===== src/rtl/filter_out_fifo.sv =====
// rtl/filter_out_fifo.sv - first-word-fall-through output FIFO with occupancy, high-water mark and drop counter
//
// Purpose: buffers samples from the upstream filter stage for a downstream
// consumer. The head entry is presented combinationally from the array
// (first-word-fall-through), so a sample pushed at edge N is visible right
// after edge N.
//
// Ports:
//   clk        in   single clock, all state on rising edge
//   rst        in   synchronous active-high reset
//   i_data     in   WIDTH  sample from upstream
//   i_valid    in   i_data valid this cycle
//   o_ready    out  FIFO can accept a sample (not full)
//   o_data     out  WIDTH  head-of-queue sample, zero when empty
//   o_valid    out  o_data holds a sample (not empty)
//   i_ready    in   downstream accepts o_data this cycle
//   o_level    out  current occupancy
//   o_hwm      out  high-water mark of o_level
//   i_clr_hwm  in   reload o_hwm with next-cycle occupancy
//   o_drop_cnt out  8-bit saturating count of samples offered while full
module filter_out_fifo #(
  parameter int WIDTH = 8,
  parameter int DEPTH = 8
) (
  input  logic                         clk,
  input  logic                         rst,
  input  logic [WIDTH-1:0]             i_data,
  input  logic                         i_valid,
  output logic                         o_ready,
  output logic [WIDTH-1:0]             o_data,
  output logic                         o_valid,
  input  logic                         i_ready,
  output logic [$clog2(DEPTH+1)-1:0]   o_level,
  output logic [$clog2(DEPTH+1)-1:0]   o_hwm,
  input  logic                         i_clr_hwm,
  output logic [7:0]                   o_drop_cnt
);

  localparam int AW = $clog2(DEPTH);
  localparam int LW = $clog2(DEPTH+1);

  logic [WIDTH-1:0] mem [DEPTH];
  logic [AW-1:0]    wr_ptr;
  logic [AW-1:0]    rd_ptr;
  logic [LW-1:0]    level;
  logic [LW-1:0]    level_nxt;
  logic [LW-1:0]    hwm;
  logic [7:0]       drop_cnt;
  logic             push;
  logic             pop;

  // Flow control comes from the registered level only, so o_ready has no
  // path from i_ready: a full FIFO refuses a push even while it is popping.
  assign o_ready = (level != LW'(DEPTH));
  assign o_valid = (level != '0);
  assign push    = i_valid && o_ready;
  assign pop     = o_valid && i_ready;

  // Gate the head so stale or never-written storage is never visible.
  assign o_data  = o_valid ? mem[rd_ptr] : '0;

  assign o_level    = level;
  assign o_hwm      = hwm;
  assign o_drop_cnt = drop_cnt;

  always_comb begin
    level_nxt = level;
    if (push && !pop) begin
      level_nxt = level + LW'(1);
    end else if (pop && !push) begin
      level_nxt = level - LW'(1);
    end
  end

  // Storage carries no reset; only entries between the pointers are read.
  always_ff @(posedge clk) begin
    if (push) begin
      mem[wr_ptr] <= i_data;
    end
  end

  // DEPTH is a power of two, so the AW-bit pointers wrap naturally.
  always_ff @(posedge clk) begin
    if (rst) begin
      wr_ptr   <= '0;
      rd_ptr   <= '0;
      level    <= '0;
      hwm      <= '0;
      drop_cnt <= '0;
    end else begin
      if (push) begin
        wr_ptr <= wr_ptr + AW'(1);
      end
      if (pop) begin
        rd_ptr <= rd_ptr + AW'(1);
      end
      level <= level_nxt;
      if (i_clr_hwm) begin
        hwm <= level_nxt;
      end else if (level_nxt > hwm) begin
        hwm <= level_nxt;
      end
      if (i_valid && !o_ready && (drop_cnt != 8'hFF)) begin
        drop_cnt <= drop_cnt + 8'd1;
      end
    end
  end

endmodule

===== config.mk =====
export PLATFORM = ihp-sg13g2
export DESIGN_NAME = filter_out_fifo
export DESIGN_NICKNAME = d
export VERILOG_FILES = /design/src/rtl/filter_out_fifo.sv
export SDC_FILE = /design/constraint.sdc
export NUM_CORES = 1
export LEC_CHECK = 0
export BUFFER_PORTS_ARGS = -buffer_cell sg13g2_buf_4
export CAP_MARGIN = 0
export CORE_UTILIZATION = 60
export CTS_BUF_LIST = sg13g2_buf_4 sg13g2_buf_8
export CTS_CLUSTER_SIZE = 4
export DETAILED_ROUTE_END_ITERATION = 8
export GPL_ROUTABILITY_DRIVEN = 0
export PLACE_DENSITY = 0.91
export SLEW_MARGIN = 20
export SYNTH_ARGS = -nofsm -noshare
export SYNTH_HDL_FRONTEND = slang
export SYNTH_SLANG_ARGS = --single-unit

===== constraint.sdc =====
create_clock -name clk -period 1.72 [get_ports clk]
set_input_delay 0.258 -clock clk [delete_from_list [all_inputs] [get_ports clk]]
set_output_delay 0.258 -clock clk [all_outputs]
set_load 0.1 [all_outputs]

==> metrics.yaml, run 1 <==
status:
  status: "finished, violations left"
  violations: "max-fanout violations"
detailed_routing:
  final_antenna_net_count: 0
  routed_wirelength_um: 13000
  wl_metal4_um: 426
  metal2Wirelength_um: 7300
  wl_per_cell_um: 25.9
  drt_iter0_drc: 224
  firstDrtPassIters: 4
  via_per_inst: 5.84
  top_layer: "Metal4"
  wl_metal3_um: 5230
  drc_errors: 0
  vias: 2927
critical_path:
  crit_path_cell_trace: "buf_1 -> mux4_1 -> nand2_1 -> a21oi_1 -> buf_4"
  cp.required_ns: 1.46
  worst_setup_path_end_kind: "output pin"
  critical_path_class: "reg2out"
  reg2reg_slack_ns: 0.26
  cp_max_fo: 8
  worstReg2RegStart: "o_level[1]"
  cp_slowest_cell: "dfrbpq_1"
  r2r_end: "o_hwm[2]"
  start_kind: "flip-flop"
  r2r_cells: 8
  crit_arrival_ns: 1.37
  cpPeakStageDelay_ns: 0.33
sta:
  rsz0062_at_grt: "false"
  hold_viol: 0
  tightest_slew_ns: 0.565
  layout_min_cycle_time_ns: 1.63
  skew_ns: 0.0112
  slew_headroom: 0.775
  max_freq_ghz: 0.615
  period_share: 0.946
  setup-violations-final: 0
  drv_fanout: 1
  final_max_slew_viol_count: 0
  layout_setup_ws_ns: 0.0933
clock_tree:
  cts_made_buffers: 17
  cts.sinks: 89
  post_cts.resized_instances: 0
  ctsHoldBuffers: 0
  cts_root_buf: "buf_4"
  clock_latency_ns: 0.34
  path_clk_slew_ns: 0.03
  cts_setup_buffers: 0
  clock_path_buffers: 2
  htreeDepth: 4
  cts_tree: "done"
floorplanning:
  dieWidth_um: 150
  io_pins: 39
  rows: 30
  coreArea_um2: 13000
  die_area_um2: 22600
  initial_utilization: 0.613
  die-height_um: 150
  nWellTaps: 0
global_routing:
  grt_overflow: 0
  grt_use_total: 0.0831
  antenna_found_initial: 0
  grt_max_degree: 17
  grt_pass1_wl_um: 20700
  grt_pass1_vias: 3106
finish:
  final_common_cell: "tiehi"
  final_cell_mix: "tiehi, dfrbpq_1, mux2_1"
  fin_util: 0.726
  area_growth_pct: 18.4
  drive_above_1_share: 0.142
  final_area_um2: 9440
  fillCellCount: 533
  nets: 501
  seqCellArea_um2: 4370
  finalNonFillerCells: 501
  multi_input_area_um2: 3180
  antenna_cells: 0
synth:
  synth_top_area_frac: 0.547
  synth-seq-cells: 89
  ys_seq_area_frac: 0.547
  synth_area_um2: 7970
  yosysUniqueCellTypes: 35
  syn_inst: 360
  synth_ff_type: "dfrbpq_1"
  yosysTopAreaCell: "dfrbpq_1"
  avgSynthCellArea_um2: 22.2
  synth.area.top_cells: "dfrbpq_1, mux2_1, mux4_1"
  ys_warn_count: 1
pwr:
  p_sw_w: 0.00104
  power_density_nw_per_um2: 560
  total_power_w: 0.00528
  leakage_nw: 292
  power.internal_w: 0.00424
  seq_power_share: 0.622
  switching_share: 0.198
  pwr-share-clk: 0.239
  p_comb_frac: 0.140
  peakVddDrop_v: 0.00926
worst_hold_path:
  min_path_cells: 2
  min_path_type: "in2reg"
  hold_path_end: "o_level[2]"
  hp-start: "rst"
place:
  place_inst: 469
  place_area_um2: 8950
  io_buffers: 38
  hpwl_um: 9800
  pre_cts_ws_ns: 0.168
run:
  drv_cap: 0
==> cells by family (layout without fill, tap and decap cells) <==
family,count (synthesis),count (layout),share of synthesized area
AO/OA/AOI/OAI,39,39,0.0498
XOR/XNOR,10,10,0.0182
buffers and inverters,48,101,0.0546
flip-flops,89,89,0.547
multiplexers,83,83,0.229
other,1,89,0.000910
AND/OR/NAND/NOR,90,90,0.101
==> power by group through the flow <==
stage	registers, W	clock network, W	logic (W)
final	0.00328	0.00126	0.000737
after global routing	0.00330	0.00136	0.000793
after CTS	0.00328	0.00129	0.000737
after detailed placement	0.00331	0	0.000732
after global placement	0.00330	0	0.000712
after floorplan	0.00330	0	0.000565
==> synth_stat cells, types with 6 or more instances <==
library cell and n:
a21oi_1 17, buf_1 19, buf_2 10, dfrbpq_1 89
inv_1 13, mux2_1 67, mux4_1 16, nand2_1 16
nand2b_1 14, nand3_1 10, nor2_1 22, nor3_1 6
o21ai_1 10, xnor2_1 6
==> layout make-up <==
class,instances,area share
Clock buffer,17,0.0415
Tie cell,89,0.0684
Timing Repair Buffer,56,0.0740
Inverter,13,0.00750
Clock inverter,15,0.00865
Sequential cell,89,0.463
Multi-Input combinational cell,222,0.337
==> how the worst max path moves through the flow <==
stage,start,endpoint,slack [ns],depth (start not counted)
final,flip-flop,o_data[4],0.09,5
after global routing,flip-flop,o_data[6],0.004,5
after CTS,flip-flop,o_data[3],0.01,5
after detailed placement,i_ready,o_hwm[2],0.17,9
after global placement,i_ready,o_hwm[2],0.23,9
after floorplan,flip-flop,o_data[6],-0.09,5
==> flip-flops by register name (all words and copies together), names as in the netlist, named ones only <==
signal      flops
o_hwm           4
o_level         4
rd_ptr          3
wr_ptr          3
mem            64
o_drop_cnt      8
==> metrics by stage <==
stage	hold WS [ns]	setup TNS (ns)
2_1_floorplan	0.286	-0.757
3_3_place_gp	0.302	0
3_5_place_dp	0.311	0
4_1_cts	0.0721	0
5_1_grt	0.0788	0
6_report	0.0838	0
==> worst max-delay path: cells and delay by family, from the launching register on <==
family	cells	cell delay [ns]
buffers and inverters	2	0.40
flip-flops	1	0.33
multiplexers	1	0.13
AO/OA/AOI/OAI	1	0.11
AND/OR/NAND/NOR	1	0.06
==> per-layer routing <==
metal   vias up  global-route usage
Metal5        -                   0
Metal2     1322               0.227
Metal4        0            0.000409
Metal3       77               0.118
Metal1     1528                   -
Note: power is estimated with default switching activity, not from simulation.
==> run 2, diff against run 1 <==
--- a/config.mk
+++ b/config.mk
@@ -7,12 +7,13 @@
 export LEC_CHECK = 0
 export BUFFER_PORTS_ARGS = -buffer_cell sg13g2_buf_4
 export CAP_MARGIN = 0
-export CORE_UTILIZATION = 60
+export CORE_UTILIZATION = 27
 export CTS_BUF_LIST = sg13g2_buf_4 sg13g2_buf_8
 export CTS_CLUSTER_SIZE = 4
 export DETAILED_ROUTE_END_ITERATION = 8
 export GPL_ROUTABILITY_DRIVEN = 0
-export PLACE_DENSITY = 0.91
+export MAX_ROUTING_LAYER = Metal4
+export PLACE_DENSITY = 0.51
 export SLEW_MARGIN = 20
 export SYNTH_ARGS = -nofsm -noshare
 export SYNTH_HDL_FRONTEND = slang
==> metrics.yaml, run 2 (synthesis gave the netlist of run 1 again) <==
sta:
  skew_ns: 0.00479  # -0.00642 ns
  period_share: 0.915  # -0.0303
  max_freq_ghz: 0.635  # +3.3%
  tightest_slew_ns: 0.626  # +0.0611 ns
  slew_headroom: 0.750  # -0.0244
  layout_min_cycle_time_ns: 1.57  # -0.0521 ns
  setup-violations-final: 0  # unchanged
  final_max_slew_viol_count: 0  # unchanged
  rsz0062_at_grt: "false"
  hold_viol: 0  # unchanged
  drv_fanout: 1  # unchanged
floorplanning:
  rows: 45  # +50%
  io_pins: 39  # unchanged
  die-height_um: 207  # +38%
  dieWidth_um: 207  # +38%
  initial_utilization: 0.274  # -0.339
  nWellTaps: 0  # unchanged
  die_area_um2: 42800  # +89%
  coreArea_um2: 29100  # +120%
place:
  io_buffers: 38  # unchanged
  hpwl_um: 9850  # +0.51%
pwr:
  leakage_nw: 1280  # +340%
  power_density_nw_per_um2: 559  # -0.17%
  peakVddDrop_v: 0.0206  # +120%
  total_power_w: 0.00531  # +0.46%
finish:
  final_common_cell: "tiehi"
  area_growth_pct: 19.1
  antenna_cells: 0  # unchanged
  largest_register: "mem"
  nets: 505  # +0.80%
  largest_reg_flops: 64  # unchanged
  fillCellCount: 1887  # +250%
  final_cell_mix: "tiehi, dfrbpq_1, mux2_1"
  fin_util: 0.326  # -0.400
  drive_above_1_share: 0.149  # +0.00680
clock_tree:
  cts_root_buf: "buf_8"
  cts_setup_buffers: 0  # unchanged
  path_clk_slew_ns: 0.03  # about the same
  cts_made_buffers: 17  # unchanged
  clock_path_buffers: 2  # unchanged
  cts_tree: "done"
  cts.sinks: 89  # unchanged
  clock_latency_ns: 0.23  # -0.11 ns
  ctsHoldBuffers: 0  # unchanged
  htreeDepth: 4  # unchanged
  post_cts.resized_instances: 0  # unchanged
detailed_routing:
  drc_errors: 0  # unchanged
  drt_iter0_drc: 101  # -55%
  firstDrtPassIters: 4  # unchanged
  final_antenna_net_count: 0  # unchanged
  routed_wirelength_um: 13400  # +3.2%
  wl_per_cell_um: 26.5  # +2.4%
  via_per_inst: 5.50  # -5.8%
  vias: 2779  # -5.1%
critical_path:
  worst_setup_path_end_kind: "output pin"
  reg2reg_slack_ns: 0.28  # +0.02 ns
  cpPeakStageDelay_ns: 0.29  # -0.04 ns
  crit_path_cell_trace: "buf_2 -> mux4_1 -> nand2b_1 -> a21oi_1 -> buf_4"
  critical_path_class: "reg2out"
  r2r_cells: 8  # unchanged
  crit_arrival_ns: 1.32  # -0.05 ns
  cp_max_fo: 5  # -3
  r2r_end: "o_hwm[2]"
  start_kind: "flip-flop"
  cp_slowest_cell: "dfrbpq_1"
  cp-endpoint: "o_data[1]"
  crit_cells: 5  # unchanged
  cp.required_ns: 1.46  # about the same
  cp_top_family: "buffers and inverters"
  path_buf_inv: 2  # unchanged
  worstReg2RegStart: "o_level[1]"
worst_hold_path:
  hp-start: "rst"
  min_path_type: "in2reg"
  min_path_cells: 2  # unchanged
global_routing:
  grt_max_degree: 17  # unchanged
  grt_use_total: 0.0619  # -0.0212
  grt_pass1_wl_um: 20900  # +0.76%
  grt_overflow: 0  # unchanged
  antenna_found_initial: 0  # unchanged
  grt_pass1_vias: 3099  # -0.23%
run:
  drv_cap: 0  # unchanged
status:
  violations: "max-fanout violations"
  status: "finished, violations left"
-- run 2: changes by cell type in the layout (fill, tap and decap cells not counted), sizes merged --
cell	previous run	this run
buf	73	77
-- run 2: power breakdown --
group / switching (W) / internal (W) / total, W
registers: 0.000103 / 0.00317 / 0.00327
clock network: 0.000556 / 0.000746 / 0.00130
logic: 0.000387 / 0.000341 / 0.000728
total: 0.00105 / 0.00426 / 0.00531
-- run 2: layout make-up --
cell class / instances / area, um^2 / area share
inverters: 13 / 70.8 / 0.00745
repair buffers: 60 / 753 / 0.0793
multi-input cells: 222 / 3180 / 0.335
clock inverters: 15 / 81.6 / 0.00860
clock buffers: 17 / 401 / 0.0422
flip-flops and latches: 89 / 4370 / 0.460
tie cells: 89 / 646 / 0.0680
-- run 2: through the flow --
stage                     hold WS (ns)  setup TNS (ns)  instances  setup WS, ns  instance area (um^2)
after floorplan                  0.286          -0.757        448       -0.0909                  8630
after global routing             0.140               0        505       0.00407                  9500
after global placement           0.303               0        473         0.268                  9020
after detailed placement         0.309               0        473         0.236                  9020
final                            0.166               0        505         0.145                  9500
after CTS                        0.152               0        505        0.0707                  9500
-- run 2: layer usage --
layer	track usage	routed length, um	part of all wire
Metal5	-	0	0
Metal4	0.000520	112	0.0084
Metal3	0.0797	6520	0.49
Metal2	0.100	6740	0.50
-- run 2: worst min path at each step --
| stage | to | slack, ns |
|---|---|---|
| finish | o_hwm[3] | 0.17 |
| global route | o_hwm[3] | 0.14 |
| CTS | o_hwm[3] | 0.15 |
| detailed placement | wr_ptr[0] | 0.31 |
| global placement | wr_ptr[0] | 0.30 |
| floorplan | wr_ptr[0] | 0.29 |
==> run 3, diff against run 2 <==
--- a/config.mk
+++ b/config.mk
@@ -12,7 +12,6 @@
 export CTS_CLUSTER_SIZE = 4
 export DETAILED_ROUTE_END_ITERATION = 8
 export GPL_ROUTABILITY_DRIVEN = 0
-export MAX_ROUTING_LAYER = Metal4
 export PLACE_DENSITY = 0.51
 export SLEW_MARGIN = 20
 export SYNTH_ARGS = -nofsm -noshare
==> metrics.yaml, run 3 (synthesis gave the netlist of run 1 again) <==
status:
  status: "finished, violations left"
  violations: "max-fanout violations"
critical_path:
  r2r_cells: 8  # unchanged
  worstReg2RegStart: "o_level[1]"
  critical_path_class: "reg2out"
  crit_arrival_ns: 1.32  # about the same
  cp.required_ns: 1.46  # about the same
  worst_setup_path_end_kind: "output pin"
  start_kind: "flip-flop"
  reg2reg_slack_ns: 0.28  # about the same
  cp_max_fo: 5  # unchanged
  r2r_end: "o_hwm[2]"
detailed_routing:
  drt_iter0_drc: 111  # +9.9%
  via_per_inst: 5.51  # +0.18%
  wl_per_cell_um: 26.6  # +0.48%
  firstDrtPassIters: 6  # +2
  vias: 2784  # +0.18%
  routed_wirelength_um: 13400  # +0.48%
  drc_errors: 0  # unchanged
  final_antenna_net_count: 0  # unchanged
finish:
  final_common_cell: "tiehi"
  fillCellCount: 1887  # unchanged
  largest_register: "mem"
  area_growth_pct: 19.1  # unchanged
  drive_above_1_share: 0.149  # unchanged
  antenna_cells: 0  # unchanged
  multi_input_area_um2: 3180  # unchanged
  largest_reg_flops: 64  # unchanged
  final_cell_mix: "tiehi, dfrbpq_1, mux2_1"
  seqCellArea_um2: 4370  # unchanged
  nets: 505  # unchanged
place:
  hpwl_um: 9850  # unchanged
  io_buffers: 38  # unchanged
  pre_cts_ws_ns: 0.236  # unchanged
clock_tree:
  post_cts.resized_instances: 0  # unchanged
  clock_latency_ns: 0.23  # about the same
  cts_tree: "done"
  clock_path_buffers: 2  # unchanged
  path_clk_slew_ns: 0.03  # about the same
  cts.sinks: 89  # unchanged
  htreeDepth: 4  # unchanged
  cts_root_buf: "buf_8"
  cts_setup_buffers: 0  # unchanged
  cts_made_buffers: 17  # unchanged
  ctsHoldBuffers: 0  # unchanged
worst_hold_path:
  hp-start: "rst"
  hold_path_end: "o_hwm[3]"
  min_path_cells: 2  # unchanged
  min_path_type: "in2reg"
sta:
  period_share: 0.919  # +0.00377
  rsz0062_at_grt: "false"
  setup-violations-final: 0  # unchanged
  layout_min_cycle_time_ns: 1.58  # +0.00649 ns
  skew_ns: 0.00658  # +0.00179 ns
  final_max_slew_viol_count: 0  # unchanged
  setup_tns_ns: 0  # unchanged
  whs_ns: 0.167  # +0.000486 ns
  slew_headroom: 0.755  # +0.00440
  layout_setup_ws_ns: 0.139  # -0.00649 ns
  drv_fanout: 1  # unchanged
  tightest_slew_ns: 0.615  # -0.0110 ns
  max_freq_ghz: 0.632  # -0.41%
  hold_viol: 0  # unchanged
global_routing:
  grt_max_degree: 17  # unchanged
  grt_pass1_wl_um: 21000  # +0.24%
  grt_pass1_vias: 3063  # -1.2%
  grt_use_total: 0.0448  # -0.0172
  grt_overflow: 0  # unchanged
  antenna_found_initial: 0  # unchanged
pwr:
  leakage_nw: 1280  # unchanged
  peakVddDrop_v: 0.0206  # about the same
  power_density_nw_per_um2: 559  # +0.16%
  total_power_w: 0.00531  # +0.16%
floorplanning:
  nWellTaps: 0  # unchanged
  dieWidth_um: 207  # unchanged
  initial_utilization: 0.274  # unchanged
  rows: 45  # unchanged
  io_pins: 39  # unchanged
  coreArea_um2: 29100  # unchanged
  die-height_um: 207  # unchanged
  die_area_um2: 42800  # unchanged
run:
  drv_cap: 0  # unchanged
==> run 3: cell counts in the layout (fill, tap and decap cells not counted) <==
No cell type changed its count.
==> run 3: metal layers <==
| layer | vias to the layer above | part of all wire | track usage | wire [um] |
|---|---|---|---|---|
| Metal1 | 1528 | - | - | - |
| Metal2 | 1234 | 0.51 | 0.103 | 6810 |
| Metal3 | 22 | 0.49 | 0.0780 | 6530 |
| Metal4 | 0 | 0.0072 | 0.000520 | 97 |
| Metal5 | - | 0 | 0 | 0 |
==> run 3: layout make-up <==
class                           count  share of cell area
Clock buffer                       17              0.0422
Clock inverter                     15             0.00860
Inverter                           13             0.00745
Multi-Input combinational cell    222               0.335
Sequential cell                    89               0.460
Tie cell                           89              0.0680
Timing Repair Buffer               60              0.0793
==> run 3: worst max path at each step <==
stage              start  cells after the start        end
2_1_floorplan  flip-flop                      5  o_data[6]
3_3_place_gp     i_ready                      9   o_hwm[2]
3_5_place_dp     i_ready                      9   o_hwm[2]
4_1_cts        flip-flop                      5  o_data[1]
5_1_grt        flip-flop                      5  o_data[1]
6_report       flip-flop                      5  o_data[1]
==> run 3: critical path, cell delays in order, from the launching register on <==
cell and delay, ns:
dfrbpq_1 0.29, buf_2 0.22, mux4_1 0.18, nand2b_1 0.06, a21oi_1 0.13, buf_4 0.21
==> run 3: per-stage QoR <==
stage	util	area [um^2]	instances
after CTS	0.326	9500	505
after global placement	0.309	9020	473
final	0.326	9500	505
after floorplan	-	8630	448
after global routing	0.326	9500	505
after detailed placement	0.309	9020	473
==> run 3: power breakdown <==
group	switching, W	internal [W]	total (W)
Combinational	0.000388	0.000341	0.000729
Clock	0.000562	0.000746	0.00131
Sequential	0.000104	0.00317	0.00328
Total	0.00105	0.00426	0.00531
